## src/rtl/boot_loader_if.sv

```systemverilog
// Byte-stream in / RAM write out / CPU-hold status bundle for the boot loader.
interface boot_loader_if #(
   parameter int unsigned DATA_WIDTH = 16,
   parameter int unsigned ADDR_WIDTH = 8
);
   logic                  start;
   logic                  in_valid;
   logic [7:0]            in_data;
   logic                  in_ready;
   logic                  mem_we;
   logic [ADDR_WIDTH-1:0] mem_addr;
   logic [DATA_WIDTH-1:0] mem_wdata;
   logic                  cpu_hold;
   logic                  busy;
   logic                  done;
   logic                  error;
   logic [ADDR_WIDTH:0]   words_loaded;

   // Host side: issues start, drives the stream, observes RAM writes and status.
   modport master (
      output start, in_valid, in_data,
      input  in_ready, mem_we, mem_addr, mem_wdata,
      input  cpu_hold, busy, done, error, words_loaded
   );

   // Loader side.
   modport slave (
      input  start, in_valid, in_data,
      output in_ready, mem_we, mem_addr, mem_wdata,
      output cpu_hold, busy, done, error, words_loaded
   );
endinterface

```

## src/rtl/boot_loader.sv

```systemverilog
// Framed byte-stream program loader: assembles words, writes RAM from
// address 0, verifies an XOR checksum and only then releases the CPU.
module boot_loader #(
   parameter int unsigned DATA_WIDTH = 16,
   parameter int unsigned ADDR_WIDTH = 8
) (
   input  logic          clk,
   input  logic          rst,
   boot_loader_if.slave  bus
);

   localparam int unsigned BYTES_PER_WORD = DATA_WIDTH / 8;
   localparam int unsigned BCNT_W         = (BYTES_PER_WORD > 1) ? $clog2(BYTES_PER_WORD) : 1;
   localparam int unsigned CNT_W          = ADDR_WIDTH + 1;

   localparam logic [BCNT_W-1:0] LAST_BYTE = BCNT_W'(BYTES_PER_WORD - 1);
   localparam logic [31:0]       MAX_WORDS = 32'(1) << ADDR_WIDTH;

   localparam logic [2:0] S_IDLE   = 3'd0;
   localparam logic [2:0] S_LEN_HI = 3'd1;
   localparam logic [2:0] S_LEN_LO = 3'd2;
   localparam logic [2:0] S_DATA   = 3'd3;
   localparam logic [2:0] S_CHECK  = 3'd4;
   localparam logic [2:0] S_DONE   = 3'd5;
   localparam logic [2:0] S_ERROR  = 3'd6;

   logic [2:0]            state_q,     state_d;
   logic [7:0]            len_hi_q,    len_hi_d;
   logic [CNT_W-1:0]      len_q,       len_d;
   logic [7:0]            csum_q,      csum_d;
   logic [DATA_WIDTH-1:0] word_q,      word_d;
   logic [BCNT_W-1:0]     bcnt_q,      bcnt_d;
   logic [CNT_W-1:0]      words_q,     words_d;
   logic                  mem_we_q,    mem_we_d;
   logic [ADDR_WIDTH-1:0] mem_addr_q,  mem_addr_d;
   logic [DATA_WIDTH-1:0] mem_wdata_q, mem_wdata_d;
   logic                  cpu_hold_q,  cpu_hold_d;
   logic                  busy_q,      busy_d;
   logic                  done_q,      done_d;
   logic                  error_q,     error_d;

   logic                  rx_c;
   logic                  accept_c;
   logic [15:0]           len_full_c;
   logic [DATA_WIDTH-1:0] word_next_c;

   // Receive states advertise ready; there is no backpressure inside them.
   assign rx_c        = (state_q == S_LEN_HI) || (state_q == S_LEN_LO) ||
                        (state_q == S_DATA)   || (state_q == S_CHECK);
   assign accept_c    = rx_c && bus.in_valid;
   assign len_full_c  = {len_hi_q, bus.in_data};
   assign word_next_c = DATA_WIDTH'({word_q, bus.in_data});

   // State register and all registered outputs.
   always_ff @(posedge clk or posedge rst) begin
      if (rst) begin
         state_q     <= S_IDLE;
         len_hi_q    <= '0;
         len_q       <= '0;
         csum_q      <= '0;
         word_q      <= '0;
         bcnt_q      <= '0;
         words_q     <= '0;
         mem_we_q    <= 1'b0;
         mem_addr_q  <= '0;
         mem_wdata_q <= '0;
         cpu_hold_q  <= 1'b1;
         busy_q      <= 1'b0;
         done_q      <= 1'b0;
         error_q     <= 1'b0;
      end else begin
         state_q     <= state_d;
         len_hi_q    <= len_hi_d;
         len_q       <= len_d;
         csum_q      <= csum_d;
         word_q      <= word_d;
         bcnt_q      <= bcnt_d;
         words_q     <= words_d;
         mem_we_q    <= mem_we_d;
         mem_addr_q  <= mem_addr_d;
         mem_wdata_q <= mem_wdata_d;
         cpu_hold_q  <= cpu_hold_d;
         busy_q      <= busy_d;
         done_q      <= done_d;
         error_q     <= error_d;
      end
   end

   // Next-state, datapath and output decode.
   always_comb begin
      state_d     = state_q;
      len_hi_d    = len_hi_q;
      len_d       = len_q;
      csum_d      = csum_q;
      word_d      = word_q;
      bcnt_d      = bcnt_q;
      words_d     = words_q;
      mem_we_d    = 1'b0;
      mem_addr_d  = mem_addr_q;
      mem_wdata_d = mem_wdata_q;

      case (state_q)
         S_IDLE, S_DONE, S_ERROR: begin
            if (bus.start) begin
               state_d = S_LEN_HI;
               csum_d  = '0;
               words_d = '0;
               bcnt_d  = '0;
            end
         end
         S_LEN_HI: begin
            if (accept_c) begin
               len_hi_d = bus.in_data;
               csum_d   = csum_q ^ bus.in_data;
               state_d  = S_LEN_LO;
            end
         end
         S_LEN_LO: begin
            if (accept_c) begin
               csum_d = csum_q ^ bus.in_data;
               len_d  = CNT_W'(len_full_c);
               // A length beyond the RAM is rejected before any write.
               if (32'(len_full_c) > MAX_WORDS) begin
                  state_d = S_ERROR;
               end else if (len_full_c == 16'd0) begin
                  state_d = S_CHECK;
               end else begin
                  state_d = S_DATA;
               end
            end
         end
         S_DATA: begin
            if (accept_c) begin
               csum_d = csum_q ^ bus.in_data;
               word_d = word_next_c;
               if (bcnt_q == LAST_BYTE) begin
                  bcnt_d      = '0;
                  mem_we_d    = 1'b1;
                  mem_addr_d  = ADDR_WIDTH'(words_q);
                  mem_wdata_d = word_next_c;
                  words_d     = words_q + CNT_W'(1);
                  if ((words_q + CNT_W'(1)) == len_q) begin
                     state_d = S_CHECK;
                  end
               end else begin
                  bcnt_d = bcnt_q + BCNT_W'(1);
               end
            end
         end
         S_CHECK: begin
            if (accept_c) begin
               state_d = (bus.in_data == csum_q) ? S_DONE : S_ERROR;
            end
         end
         default: begin
            state_d = S_IDLE;
         end
      endcase

      cpu_hold_d = (state_d != S_DONE);
      done_d     = (state_d == S_DONE);
      error_d    = (state_d == S_ERROR);
      busy_d     = (state_d == S_LEN_HI) || (state_d == S_LEN_LO) ||
                   (state_d == S_DATA)   || (state_d == S_CHECK);
   end

   assign bus.in_ready     = rx_c;
   assign bus.mem_we       = mem_we_q;
   assign bus.mem_addr     = mem_addr_q;
   assign bus.mem_wdata    = mem_wdata_q;
   assign bus.cpu_hold     = cpu_hold_q;
   assign bus.busy         = busy_q;
   assign bus.done         = done_q;
   assign bus.error        = error_q;
   assign bus.words_loaded = words_q;

endmodule

```

## src/flat_wrapper.sv

```systemverilog
// flat-port wrapper written by rule: the top's interface ports become plain ports
module boot_loader_flat 
#(
   parameter int unsigned DATA_WIDTH = 16,
   parameter int unsigned ADDR_WIDTH = 8
)
  (clk, rst, bus_start, bus_in_valid, bus_in_data, bus_in_ready, bus_mem_we, bus_mem_addr, bus_mem_wdata, bus_cpu_hold, bus_busy, bus_done, bus_error, bus_words_loaded);
  boot_loader_if #(.DATA_WIDTH(DATA_WIDTH), .ADDR_WIDTH(ADDR_WIDTH)) bus_i ();
  input  logic clk;
  input  logic rst;
  input wire logic [$bits(bus_i.start)-1:0] bus_start;
  input wire logic [$bits(bus_i.in_valid)-1:0] bus_in_valid;
  input wire logic [$bits(bus_i.in_data)-1:0] bus_in_data;
  output wire logic [$bits(bus_i.in_ready)-1:0] bus_in_ready;
  output wire logic [$bits(bus_i.mem_we)-1:0] bus_mem_we;
  output wire logic [$bits(bus_i.mem_addr)-1:0] bus_mem_addr;
  output wire logic [$bits(bus_i.mem_wdata)-1:0] bus_mem_wdata;
  output wire logic [$bits(bus_i.cpu_hold)-1:0] bus_cpu_hold;
  output wire logic [$bits(bus_i.busy)-1:0] bus_busy;
  output wire logic [$bits(bus_i.done)-1:0] bus_done;
  output wire logic [$bits(bus_i.error)-1:0] bus_error;
  output wire logic [$bits(bus_i.words_loaded)-1:0] bus_words_loaded;
  assign bus_i.start = bus_start;
  assign bus_i.in_valid = bus_in_valid;
  assign bus_i.in_data = bus_in_data;
  assign bus_in_ready = bus_i.in_ready;
  assign bus_mem_we = bus_i.mem_we;
  assign bus_mem_addr = bus_i.mem_addr;
  assign bus_mem_wdata = bus_i.mem_wdata;
  assign bus_cpu_hold = bus_i.cpu_hold;
  assign bus_busy = bus_i.busy;
  assign bus_done = bus_i.done;
  assign bus_error = bus_i.error;
  assign bus_words_loaded = bus_i.words_loaded;
  boot_loader #(.DATA_WIDTH(DATA_WIDTH), .ADDR_WIDTH(ADDR_WIDTH)) u_core (.clk(clk), .rst(rst), .bus(bus_i));
endmodule
```

## config.mk

```make
export PLATFORM = ihp-sg13g2
export DESIGN_NAME = boot_loader_flat
export DESIGN_NICKNAME = d
export VERILOG_FILES = /design/src/rtl/boot_loader_if.sv /design/src/rtl/boot_loader.sv /design/src/flat_wrapper.sv
export SDC_FILE = /design/constraint.sdc
export NUM_CORES = 1
export LEC_CHECK = 0
export ABC_AREA = 0
export CAP_MARGIN = 15
export CORE_UTILIZATION = 45
export CTS_CLUSTER_SIZE = 4
export DETAILED_ROUTE_END_ITERATION = 8
export DONT_BUFFER_PORTS = 1
export GPL_TIMING_DRIVEN = 0
export PLACE_DENSITY = 0.59
export SYNTH_ARGS = -nofsm -noshare
export SYNTH_HDL_FRONTEND = slang
export SYNTH_SLANG_ARGS = --single-unit
```

## constraint.sdc

```tcl
create_clock -name clk -period 2.07 [get_ports clk]
set_input_delay 0.414 -clock clk [delete_from_list [all_inputs] [get_ports clk]]
set_output_delay 0.414 -clock clk [all_outputs]
set_load 0.01 [all_outputs]
```

## Word level (Yosys, flattened, before mapping)

Index checks and enable logic that the tools add are counted.

| storage, ports and cells | value |
|---|---|
| bits in registers | 75 |
| input port bits | 12 |
| output and inout bits | 39 |
| logic and storage cells | 82 |

| cells by class | value |
|---|---|
| add/sub/neg operators | 2 |
| magnitude comparators | 1 |
| equality and inequality tests | 19 |
| mux-type cells | 25 |
| bitwise logic cells | 1 |
| reductions and logical operators | 20 |

Operators by type and width:

| operator | count |
|---|---|
| $mux W3 | 9 |
| $mux W9 | 3 |
| $eq A3 B3 Y1 const B | 6 |
| $pmux W9 S2 | 1 |
| $gt A16 B9 Y1 const B | 1 |
| $logic_not A16 Y1 | 1 |
| $mux W8 | 2 |
| $pmux W8 S2 | 1 |
| $pmux W3 S5 | 1 |
| $eq A3 B2 Y1 const B | 4 |
| $add A9 B1 Y9 const B | 1 |
| $eq A9 B9 Y1 | 1 |
| $reduce_and A3 Y1 | 3 |
| $eq A8 B8 Y1 | 1 |
| $xor A8 B8 Y8 | 1 |
| $eq A3 B1 Y1 const B | 2 |
| $logic_or A1 B1 Y1 | 6 |
| $mux W1 | 6 |
| $ne A2 B1 Y1 const B | 3 |
| $reduce_and A2 Y1 | 3 |
| $reduce_or A3 Y1 | 2 |
| $reduce_and A4 Y1 | 1 |
| $reduce_bool A2 Y1 | 2 |
| $logic_not A3 Y1 | 1 |
| other kinds (6) | 6 |

## Depth between registers and ports, before layout

Gate-level depths: netlist (run 1).

| depth | value |
|---|---|
| depth in word-level cells | 11 |
| depth in mapped cells | 9 |

## Least setup slack after synthesis (run 1)

Ideal clock, no wire load.

| timing path | value |
|---|---|
| path type | input -> register |
| start point | input bus_in_data[1] |
| end point | register u_core.busy_q, in the netlist u_core.bus.busy |
| library setup time | 0.122 ns |
| arrival | 1.277 ns |
| data required time | 1.948 ns |
| setup slack | 0.672 ns |
| stages on the path | 6 |
| buffers on the path | 0 |
| cells stage by stage | or4_1 -> nor4_1 -> and4_1 -> o21ai_1 -> nor3_2 -> mux2_1 |

| between the ends | value |
|---|---|
| longest elaborated chain between the ends | 9 |
| elaborated cells between the ends (all ways) | 16 |
| those cells by class | order compare: 1; eq/ne: 5; mux: 6; reduce/logical: 4 |

RTL lines:

| what | RTL line | RTL |
|---|---|---|
| start, declared | flat_wrapper.sv:13 | `input wire logic [$bits(bus_i.in_data)-1:0] bus_in_data;` |
| branches (longest 4 deep; another with $gt A16 B9 Y1) | - |  |
| $pmux W3 S5 * | boot_loader.sv:102 | `case (state_q)` |
| $eq A3 B1 Y1 or $eq A3 B2 Y1 (tied branches) | boot_loader.sv:163 | `busy_d = (state_d == S_LEN_HI) \|\| (state_d == S_LEN_LO) \|\|` |
| $logic_or A1 B1 Y1 (2 in series) | boot_loader.sv:163 |  |
| $logic_or A1 B1 Y1 * | boot_loader.sv:164 | `(state_d == S_DATA) \|\| (state_d == S_CHECK);` |
| named net u_core.busy_d | boot_loader.sv:38 | `logic busy_q, busy_d;` |
| end signal, assigned | boot_loader.sv:83 | `busy_q <= busy_d;` |
| end, declared | boot_loader.sv:38 |  |

Mark *: on every way through the listed nets, which the timed path passes.
A chain may end at the register's enable or synchronous reset.

## Final worst setup path (run 1)

| timing path | value |
|---|---|
| start point | register u_core.state_q[2] |
| end point | register u_core.mem_wdata_q[3], in the netlist u_core.bus.mem_wdata[3] |

| between the ends | value |
|---|---|
| longest elaborated chain between the ends | 6 |
| elaborated cells between the ends (all ways) | 9 |
| those cells by class | eq/ne: 4; reduce/logical: 5 |

RTL lines:

| what | RTL line | RTL |
|---|---|---|
| start, declared | boot_loader.sv:27 | `logic [2:0] state_q, state_d;` |
| start signal, assigned | boot_loader.sv:72 | `state_q <= state_d;` |
| $eq A3 B1 Y1 or $eq A3 B2 Y1 (tied branches) | boot_loader.sv:48 | `assign rx_c = (state_q == S_LEN_HI) \|\| (state_q == S_LEN_LO) \|\|` |
| $logic_or A1 B1 Y1 (2 in series) | boot_loader.sv:48 |  |
| $logic_or A1 B1 Y1 | boot_loader.sv:49 | `(state_q == S_DATA) \|\| (state_q == S_CHECK);` |
| $logic_and A1 B1 Y1 | boot_loader.sv:50 | `assign accept_c = rx_c && bus.in_valid;` |
| $reduce_and A3 Y1 (no source line) * | - |  |
| end signal, assigned | boot_loader.sv:81 | `mem_wdata_q <= mem_wdata_d;` |
| end, declared | boot_loader.sv:36 | `logic [DATA_WIDTH-1:0] mem_wdata_q, mem_wdata_d;` |

Every way passes the cells marked *; elsewhere a longest branch is shown, timed or not.

==> results.py, run 1 <==
metrics = {
    "outcome": {
        "status": "finished with violations",
        "violations": "max-fanout violations",
    },
    "clocking": {
        "cts_buffers": 17,
        "clkLatencyLatePin_ps": 330,
        "cts_tree": "built",
        "clock_path_buffers": 2,
        "postCtsHoldBufs": 0,
        "clk_pin_slew_ps": 30,
        "cts.repair.resized": 0,
        "postCtsSetupRepairBufs": 0,
        "cts_sinks": 75,
        "cts_max_level": 4,
        "cts-root-buf": "buf_4",
    },
    "power": {
        "peakVddDrop_mv": 9.72,
        "p_per_area_nw_per_um2": 700,
        "p_leak_nw": 481,
    },
    "setup_path": {
        "startpoint_type": "register",
        "crit_arrival_ps": 1890,
        "critPathRequiredTime_ps": 2290,
        "cp-startpoint": "u_core.state_q[2]$_DFF_PP0_",
        "critPathCapture": "u_core.bus.mem_wdata[3]$_DFFE_PP0P_",
        "reg2reg_to": "u_core.bus.mem_wdata[3]$_DFFE_PP0P_",
        "crit_path_end_kind": "register",
        "path_max_fanout": 8,
        "regToRegSetupSlack_ps": 400,
        "critical_path_class": "reg2reg",
        "r2r_cells": 10,
        "r2r-start": "u_core.state_q[2]$_DFF_PP0_",
    },
    "die": {
        "ioPinCount": 51,
        "core_um2": 14200,
        "die_h_um": 157,
        "die_area_um2": 24600,
        "row_count": 31,
        "taps": 0,
        "start_util_pct": 46.9,
        "die_w_um": 157,
    },
    "logic_synthesis": {
        "synthCells": 332,
        "synth_area_per_cell_um2": 20.1,
        "ys_warn_count": 1,
        "synthDistinctLibCells": 32,
        "synth.net_count": 344,
        "seq_area_frac_synth_pct": 55.1,
        "synth_seq_cells": 75,
        "synth_area_um2": 6670,
    },
    "finish": {
        "final_core_util_pct": 51.0,
        "drive_gt1_share_pct": 9.52,
        "multi_input_area_um2": 2720,
        "seqCellArea_um2": 3670,
        "syn_to_final_growth_pct": 8.90,
        "n_fill_cell": 779,
        "stdcell_count": 378,
        "antennaDiodeCount": 0,
        "nNetsFinal": 387,
    },
    "sta": {
        "final-setup-viol-count": 0,
        "tightestPinTransition_ps": 418,
        "hold_viol": 0,
        "fmax_mhz": 598,
        "timing.hold.ws_ps": 208,
        "fin_skew_ps": 3.01,
        "slew_viol_final": 0,
        "drv_fanout": 1,
        "relSlewSlack_pct": 83.3,
        "post-route-min-period_ps": 1670,
        "rsz0062_at_grt": "false",
        "min_period_over_period_pct": 80.7,
    },
    "global_routing": {
        "grt_max_degree": 17,
        "grt_overflow": 0,
        "grt_pass1_wl_um": 19200,
        "grt_pass1_vias": 2683,
        "grt_usage_pct": 7.12,
        "antenna_found_initial": 0,
    },
    "hold_path": {
        "hp-class": "in2reg",
        "hold_depth": 1,
    },
    "detailed_routing": {
        "viasPerCell": 6.81,
        "dr.pass1.iters": 4,
        "drt-total-wl_um": 12100,
        "num_vias": 2574,
        "dr.first_iter.drc_count": 124,
        "wl_per_cell_um": 32.0,
        "ant_nets": 0,
        "drc": 0,
    },
    "place": {
        "place_inst": 356,
        "port_buffers": 0,
        "dpl.hpwl_um": 8790,
        "place.gp.congestion": 0.455,
    },
    "flow_run": {
        "maxCapViolations": 0,
    },
}
-- power by group --
part	switching, W	internal [W]	total [W]
combinational	0.000476	0.000603	0.00108
sequential	0.000280	0.00275	0.00303
clock	0.000386	0.000589	0.000975
-- synth_stat cells (all sizes together) --
master,n,area (µm²)
or4,2,29.0
a22oi,4,43.4
or3,2,25.4
o21ai,33,299
nand2,15,123
nor2,26,200
buf,15,214
a21oi,10,90.7
or2,2,18.1
and3,2,25.4
nand2b,20,181
nand4,6,65.3
xor2,3,43.5
mux2,53,962
nand3,4,36.3
nand3b,3,38.1
nor3,4,43.5
dfrbpq,75,3670
a21o,12,152
nor4,5,54.4
and2,9,81.6
nor2b,7,63.5
inv,10,59.9
and4,3,43.5
xnor2,6,87.1
a221oi,1,14.5
-- through the flow --
| stage | power, W | setup WS, ps | TNS [ps] | instance area [µm²] |
|---|---|---|---|---|
| after floorplan | 0.00386 | 144 | 0 | 6670 |
| after global placement | 0.00409 | -358 | -25370 | 6670 |
| after detailed placement | 0.00413 | 369 | 0 | 6840 |
| after CTS | 0.00512 | 383 | 0 | 7260 |
| after global routing | 0.00535 | 266 | 0 | 7260 |
| final | 0.00508 | 399 | 0 | 7260 |
-- per-layer routing --
layer   vias to the layer above  wire, µm  global-route usage [%]  part of all wire [%]
Metal1                     1327         -                       -                     -
Metal2                     1213      6430                    17.8                    53
Metal4                        0       151                       0                   1.2
Metal3                       34      5520                    11.3                    46
Metal5                        -         0                       0                     0
-- sequential cells by signal (all words and copies together) (netlist names) --
register,cells
u_core.bcnt_q,1
u_core.bus.busy,1
u_core.bus.cpu_hold,1
u_core.bus.done,1
u_core.bus.error,1
u_core.bus.mem_addr,8
u_core.bus.mem_wdata,16
u_core.bus.mem_we,1
u_core.bus.words_loaded,9
u_core.csum_q,8
u_core.len_hi_q,8
u_core.len_q,9
u_core.state_q,3
u_core.word_q,8
-- area by class of cell --
cell class,instances,share of cell area [%]
Inverter,10,0.824
Sequential cell,75,50.6
Timing Repair Buffer,24,2.40
Buffer,15,2.95
Clock buffer,17,5.40
Multi-Input combinational cell,232,37.5
Clock inverter,5,0.375
-- how the worst min path moves through the flow --
stage                                      endpoint                    startpoint
5_1_grt              u_core.len_hi_q[5]$_DFFE_PP0P_                bus_in_data[5]
3_5_place_dp    u_core.bus.mem_wdata[8]$_DFFE_PP0P_  u_core.word_q[0]$_DFFE_PP0P_
2_1_floorplan             u_core.bcnt_q$_DFFE_PP0P_     u_core.bcnt_q$_DFFE_PP0P_
6_report             u_core.len_hi_q[5]$_DFFE_PP0P_                bus_in_data[5]
3_3_place_gp   u_core.bus.mem_wdata[10]$_DFFE_PP0P_  u_core.word_q[2]$_DFFE_PP0P_
4_1_cts                 u_core.len_q[6]$_DFFE_PP0P_                bus_in_data[6]
-- placed cells by master, fill, tap and decap left out, drive strengths merged, types with 3 or more instances in the layout --
| master | netlist | final |
|---|---|---|
| a21o | 12 | 12 |
| buf | 15 | 56 |
| inv | 10 | 15 |
| nand2 | 15 | 15 |
| nor4 | 5 | 5 |
| xor2 | 3 | 3 |
| and2 | 9 | 9 |
| nand4 | 6 | 6 |
| nor3 | 4 | 4 |
| o21ai | 33 | 33 |
| a21oi | 10 | 10 |
| nor2b | 7 | 7 |
| nand3 | 4 | 4 |
| nand2b | 20 | 20 |
| and4 | 3 | 3 |
| dfrbpq | 75 | 75 |
| xnor2 | 6 | 6 |
| nand3b | 3 | 3 |
| nor2 | 26 | 26 |
| mux2 | 53 | 53 |
| a22oi | 4 | 4 |
-- cell families (layout without fill, tap and decap cells) --
group | count (synthesis) | in the layout | synth area share (%)
flip-flops | 75 | 75 | 55.1
multiplexers | 53 | 53 | 14.4
buffers and inverters | 25 | 71 | 4.11
AO/OA/AOI/OAI | 60 | 60 | 9.00
AND/OR/NAND/NOR | 110 | 110 | 15.4
XOR/XNOR | 9 | 9 | 1.96
-- critical path: stages (launching register included) --
cell	delay, ps
dfrbpq_1	180
buf_8	90
nand3b_1	220
nor2_2	100
buf_8	90
nand2_2	60
buf_1	210
inv_4	100
buf_8	90
buf_1	200
mux2_1	210
(Power assumes the default switching activity.)
==> run 2: changes to the inputs <==
- ABC_AREA: 0 -> 1
- clock period: 2.07 -> 1.6 ns (I/O delays scaled with it)
==> results.py, run 2 <==
metrics = {
    "logic_synthesis": {
        "synth_area_per_cell_um2": 16.8,
        "synthTopCellsByCount": "dfrbpq_1 (75), nand2_1 (62), o21ai_1 (46)",
        "synth.top_cell.area_share_pct": 59.2,
        "seq_area_frac_synth_pct": 59.2,
        "yosysMostFrequentCell": "dfrbpq_1",
        "synth_seq_cells": 75,
        "synthDistinctLibCells": 29,
        "synth_area_leaders": "dfrbpq_1 (59%), nand2_1 (7.3%), o21ai_1 (6.7%)",
        "ys_warn_count": 1,
        "synth.net_count": 382,
        "synth_flop_cell": "dfrbpq_1",
        "synthCells": 370,
        "synth_largest_area_cell": "dfrbpq_1",
        "synth_area_um2": 6210,
    },
    "global_routing": {
        "grt_pass1_wl_um": 18600,
        "grt_max_degree": 17,
        "grt_overflow": 0,
        "grt_usage_pct": 7.32,
        "antenna_found_initial": 0,
        "grt_pass1_vias": 2784,
    },
    "finish": {
        "largest_reg_flops": 16,
        "nNetsFinal": 465,
        "drive_gt1_share_pct": 15.8,
        "final_cell_mix": "dfrbpq_1 (69), buf_1 (59), nand2_1 (56), o21ai_1 (46), inv_1 (44)",
        "stdcell_count": 456,
        "layout_commonest_cell": "dfrbpq_1",
        "n_fill_cell": 734,
        "syn_to_final_growth_pct": 16.8,
        "antennaDiodeCount": 0,
    },
    "power": {
        "p_seq_share_pct": 58.2,
        "cell_internal_pwr_w": 0.00514,
        "report.power.total_w": 0.00697,
        "peakVddDrop_mv": 14.8,
        "p_sw_w": 0.00183,
        "p_leak_nw": 417,
        "p_clk_share_pct": 18.2,
        "switching_share_pct": 26.3,
        "p_per_area_nw_per_um2": 961,
        "combPwrFrac_pct": 23.6,
    },
    "die": {
        "core_um2": 13300,
        "ioPinCount": 51,
        "taps": 0,
        "die_w_um": 152,
        "die_h_um": 152,
        "row_count": 30,
        "die_area_um2": 23200,
        "start_util_pct": 46.7,
    },
    "detailed_routing": {
        "drc": 0,
        "dr.first_iter.drc_count": 177,
        "dr.pass1.iters": 4,
        "viasPerCell": 5.98,
        "drt-total-wl_um": 12100,
        "ant_nets": 0,
        "wl_per_cell_um": 26.4,
        "num_vias": 2725,
    },
    "sta": {
        "fin_setup_tns_ps": -10.3,
        "hold_viol": 0,
        "rsz0062_at_grt": "true",
        "fin_skew_ps": 3.76,
        "tightestPinTransition_ps": 253,
        "worst_slack_ps": -10.3,
        "final-setup-viol-count": 1,
        "relSlewSlack_pct": 89.9,
        "drv_fanout": 1,
        "post-route-min-period_ps": 1610,
        "fmax_mhz": 621,
        "min_period_over_period_pct": 101,
        "timing.hold.ws_ps": 85.9,
        "slew_viol_final": 0,
    },
    "hold_path": {
        "hp-class": "in2reg",
    },
    "clocking": {
        "clk_pin_slew_ps": 30,
        "cts_sinks": 75,
        "cts-root-buf": "buf_4",
        "cts_buffers": 17,
        "clkLatencyLatePin_ps": 330,
        "cts_max_level": 4,
        "postCtsHoldBufs": 0,
        "clock_path_buffers": 2,
        "cts_tree": "built",
    },
    "setup_path": {
        "cp_common_cell": "nand2_2",
        "crit_path_end_kind": "register",
        "critPathRequiredTime_ps": 1810,
        "path_max_fanout": 4,
        "crit_path_top_delay_cell": "dfrbpq_1",
        "critical_path_class": "reg2reg",
        "crit_arrival_ps": 1820,
        "critPathMaxStageDelay_ps": 230,
        "startpoint_type": "register",
        "crit_chain": "inv_2 -> nor3_2 -> buf_1 -> buf_1 -> nand2_1 -> nand2_2 -> nand2_2 -> nand2_1 -> nand2_1 -> nor2_2 -> nand2_2 -> nor2b_2 -> nand3_1 -> nand3_1 -> nand2_2 -> a21oi_2",
    },
    "place": {
        "dpl.hpwl_um": 8670,
        "place.gp.congestion": 0.488,
        "place_inst": 394,
        "port_buffers": 0,
    },
    "flow_run": {
        "maxCapViolations": 0,
    },
    "outcome": {
        "violations": "max-fanout violations, negative setup slack",
        "status": "finished with violations",
    },
}
[run 2: power by group through the flow]
stage | sequential, W | clock [W] | combinational [W]
2_1_floorplan | 0.00395 | 0 | 0.00106
3_3_place_gp | 0.00408 | 0 | 0.00129
3_5_place_dp | 0.00409 | 0 | 0.00136
4_1_cts | 0.00407 | 0.00129 | 0.00148
5_1_grt | 0.00413 | 0.00138 | 0.00186
6_report | 0.00406 | 0.00127 | 0.00164
[run 2: cell type report]
type | instances | area, µm² | share of cell area, %
Timing Repair Buffer | 64 | 532 | 7.34
Clock inverter | 5 | 27.2 | 0.376
Inverter | 47 | 278 | 3.83
Clock buffer | 17 | 392 | 5.41
Sequential cell | 75 | 3690 | 50.9
Multi-Input combinational cell | 238 | 2230 | 30.7
Buffer | 10 | 107 | 1.48
[run 2: critical path, delay by kind of cell, from the launching register on]
kind                   cells  cell delay (ps)
AO/OA/AOI/OAI              1               50
buffers and inverters      3              260
AND/OR/NAND/NOR           12              940
flip-flops                 1              230
[run 2: final timing paths]
kind / slack, ps / start / cells past startpoint / endpoint
worst min register to register: 290 / u_core.len_hi_q[0]$_DFFE_PP0P_ / 2 / u_core.len_hi_q[0]$_DFFE_PP0P_
worst max register to register: -10 / u_core.bus.words_loaded[3]$_DFFE_PP0P_ / 16 / u_core.bus.busy$_DFF_PP0_
min in group asynchronous: 340 / rst / 2 / u_core.bus.words_loaded[7]$_DFFE_PP0P_
worst max-delay path: -10 / u_core.bus.words_loaded[3]$_DFFE_PP0P_ / 16 / u_core.bus.busy$_DFF_PP0_
max in group asynchronous: 670 / rst / 4 / u_core.bus.mem_addr[0]$_DFFE_PP0P_
worst min-delay path: 90 / bus_in_data[4] / 2 / u_core.word_q[4]$_DFFE_PP0P_
[run 2: kinds of logic after synthesis]
kind of cell / Yosys count / synth area share (%)
AO/OA/AOI/OAI: 78 / 11.8
buffers and inverters: 57 / 5.85
AND/OR/NAND/NOR: 140 / 18.3
flip-flops: 75 / 59.2
XOR/XNOR: 18 / 4.21
multiplexers: 2 / 0.585
[run 2: per-layer routing]
metal / vias up / share of wire, % / routed length [µm] / GRT usage (%)
Metal3: 55 / 44 / 5330 / 11.5
Metal2: 1249 / 53 / 6420 / 18.6
Metal4: 0 / 2.6 / 309 / 0
Metal5: - / 0 / 0 / 0
Metal1: 1421 / - / - / -
[run 2: through the flow]
step	cell area, µm²	setup WS (ps)	utilization, %
detailed placement	6380	-524	48.0
finish	7250	-10.3	54.6
floorplan	6210	139	-
global placement	6210	-149	46.7
global route	7250	-146	54.6
CTS	7040	-5.73	53.0
[run 2: what timing repair did]
action                     CTS  global route
setup buffers               22            19
gates resized for setup     25            17
setup endpoints to repair   40            35
pin swaps                    7             9
==> run 3: changes to the inputs <==
- ABC_AREA: 1 -> default
==> results.py, run 3 (same netlist as run 1, synthesis figures left out) <==
metrics = {
    "outcome": {
        "status": "finished with violations",
        "violations": "max-fanout violations",
    },
    "flow_run": {
        "maxCapViolations": 0,
    },
    "sta": {
        "slew_viol_final": 0,
        "min_period_over_period_pct": 92.2,
        "relSlewSlack_pct": 83.5,
        "rsz0062_at_grt": "false",
        "final-setup-viol-count": 0,
        "fin_skew_ps": 17.2,
        "fmax_mhz": 678,
        "timing.hold.ws_ps": 105,
        "tightestPinTransition_ps": 415,
        "drv_fanout": 1,
        "hold_viol": 0,
        "post-route-min-period_ps": 1480,
    },
    "die": {
        "core_um2": 14200,
        "die_area_um2": 24600,
        "row_count": 31,
        "die_w_um": 157,
        "die_h_um": 157,
        "taps": 0,
        "ioPinCount": 51,
        "start_util_pct": 46.9,
    },
    "finish": {
        "syn_to_final_growth_pct": 9.36,
        "drive_gt1_share_pct": 10.8,
        "stdcell_count": 381,
        "n_fill_cell": 784,
        "layout_commonest_cell": "dfrbpq_1",
        "largest_reg_flops": 16,
        "final_cell_mix": "dfrbpq_1 (75), mux2_1 (53), o21ai_1 (33), buf_1 (28), nor2_1 (23)",
        "nNetsFinal": 390,
        "antennaDiodeCount": 0,
    },
    "detailed_routing": {
        "viasPerCell": 6.71,
        "drc": 0,
        "dr.first_iter.drc_count": 166,
        "drt-total-wl_um": 12100,
        "wl_per_cell_um": 31.7,
        "ant_nets": 0,
        "dr.pass1.iters": 4,
        "num_vias": 2556,
    },
    "hold_path": {
        "hold_depth": 1,
        "min_to": "u_core.len_q[2]$_DFFE_PP0P_",
        "hp-start": "bus_in_data[2]",
        "hp-class": "in2reg",
    },
    "clocking": {
        "clkLatencyLatePin_ps": 340,
        "cts_max_level": 4,
        "cts_buffers": 17,
        "clock_path_buffers": 2,
        "cts_sinks": 75,
        "cts-root-buf": "buf_4",
        "clk_pin_slew_ps": 40,
        "cts_tree": "built",
    },
    "setup_path": {
        "crit_path_top_delay_cell": "xnor2_1",
        "crit_arrival_ps": 1700,
        "regToRegSetupSlack_ps": 120,
        "critical_path_class": "reg2reg",
        "r2r-start": "u_core.state_q[1]$_DFF_PP0_",
        "reg2reg_to": "u_core.bus.busy$_DFF_PP0_",
        "crit_path_end_kind": "register",
        "startpoint_type": "register",
        "path_buf_inv": 2,
        "r2r_cells": 8,
        "critPathRequiredTime_ps": 1830,
        "path_max_fanout": 8,
        "critPathMaxStageDelay_ps": 240,
        "crit_chain": "buf_2 -> buf_1 -> nor2_2 -> xnor2_1 -> and4_1 -> o21ai_1 -> nor3_2 -> mux2_1",
        "cp_top_family": "simple AND/OR/NAND/NOR gates",
    },
    "global_routing": {
        "grt_usage_pct": 7.10,
        "grt_max_degree": 17,
        "grt_overflow": 0,
        "grt_pass1_wl_um": 19000,
        "antenna_found_initial": 0,
        "grt_pass1_vias": 2702,
    },
    "place": {
        "port_buffers": 0,
        "place.gp.congestion": 0.454,
        "place_inst": 357,
        "dpl.hpwl_um": 8910,
    },
    "power": {
        "peakVddDrop_mv": 9.69,
        "p_per_area_nw_per_um2": 903,
        "p_leak_nw": 478,
    },
}
==> run 3: repair_timing <==
action	4_1_cts	5_1_grt
endpoints found under the setup margin	6	25
setup buffers	0	2
hold buffers	0	0
resized for setup	2	2
pin swaps	0	3
==> run 3: how the worst max path moves through the flow <==
stage | depth (start not counted) | startpoint | end
after floorplan | 6 | bus_in_data[1] | u_core.bus.busy$_DFF_PP0_
after global placement | 1 | rst | u_core.len_hi_q[6]$_DFFE_PP0P_
after detailed placement | 10 | u_core.state_q[2]$_DFF_PP0_ | u_core.bus.mem_wdata[2]$_DFFE_PP0P_
after CTS | 11 | u_core.state_q[2]$_DFF_PP0_ | u_core.bus.words_loaded[3]$_DFFE_PP0P_
after global routing | 8 | u_core.state_q[1]$_DFF_PP0_ | u_core.state_q[2]$_DFF_PP0_
final | 8 | u_core.state_q[1]$_DFF_PP0_ | u_core.bus.busy$_DFF_PP0_
==> run 3: layout make-up <==
type | instances | area [µm²] | share of cell area (%)
Sequential cell | 75 | 3670 | 50.4
Multi-Input combinational cell | 232 | 2720 | 37.3
Clock buffer | 17 | 392 | 5.37
Buffer | 15 | 216 | 2.96
Timing Repair Buffer | 27 | 201 | 2.76
Inverter | 10 | 61.7 | 0.846
Clock inverter | 5 | 27.2 | 0.373
==> run 3: per-layer routing <==
metal / track usage (%) / vias to the layer above / wire, µm
Metal2: 18.0 / 1197 / 6400
Metal4: 0 / 0 / 259
Metal1: - / 1316 / -
Metal3: 11.1 / 43 / 5410
Metal5: 0 / - / 0
==> run 3: power by group <==
part	switching [W]	internal, W
registers	0.000362	0.00355
logic	0.000614	0.000790
clock network	0.000502	0.000763
==> run 3: stage by stage <==
stage	total power [W]	cell area [µm²]	setup slack [ps]	setup TNS [ps]	utilization (%)
5_1_grt	0.00692	7290	16.8	0	51.3
2_1_floorplan	0.00499	6670	296	0	-
4_1_cts	0.00663	7280	75.0	0	51.1
6_report	0.00658	7290	125	0	51.3
3_3_place_gp	0.00528	6670	149	0	46.9
3_5_place_dp	0.00535	6850	-69.7	-347	48.2
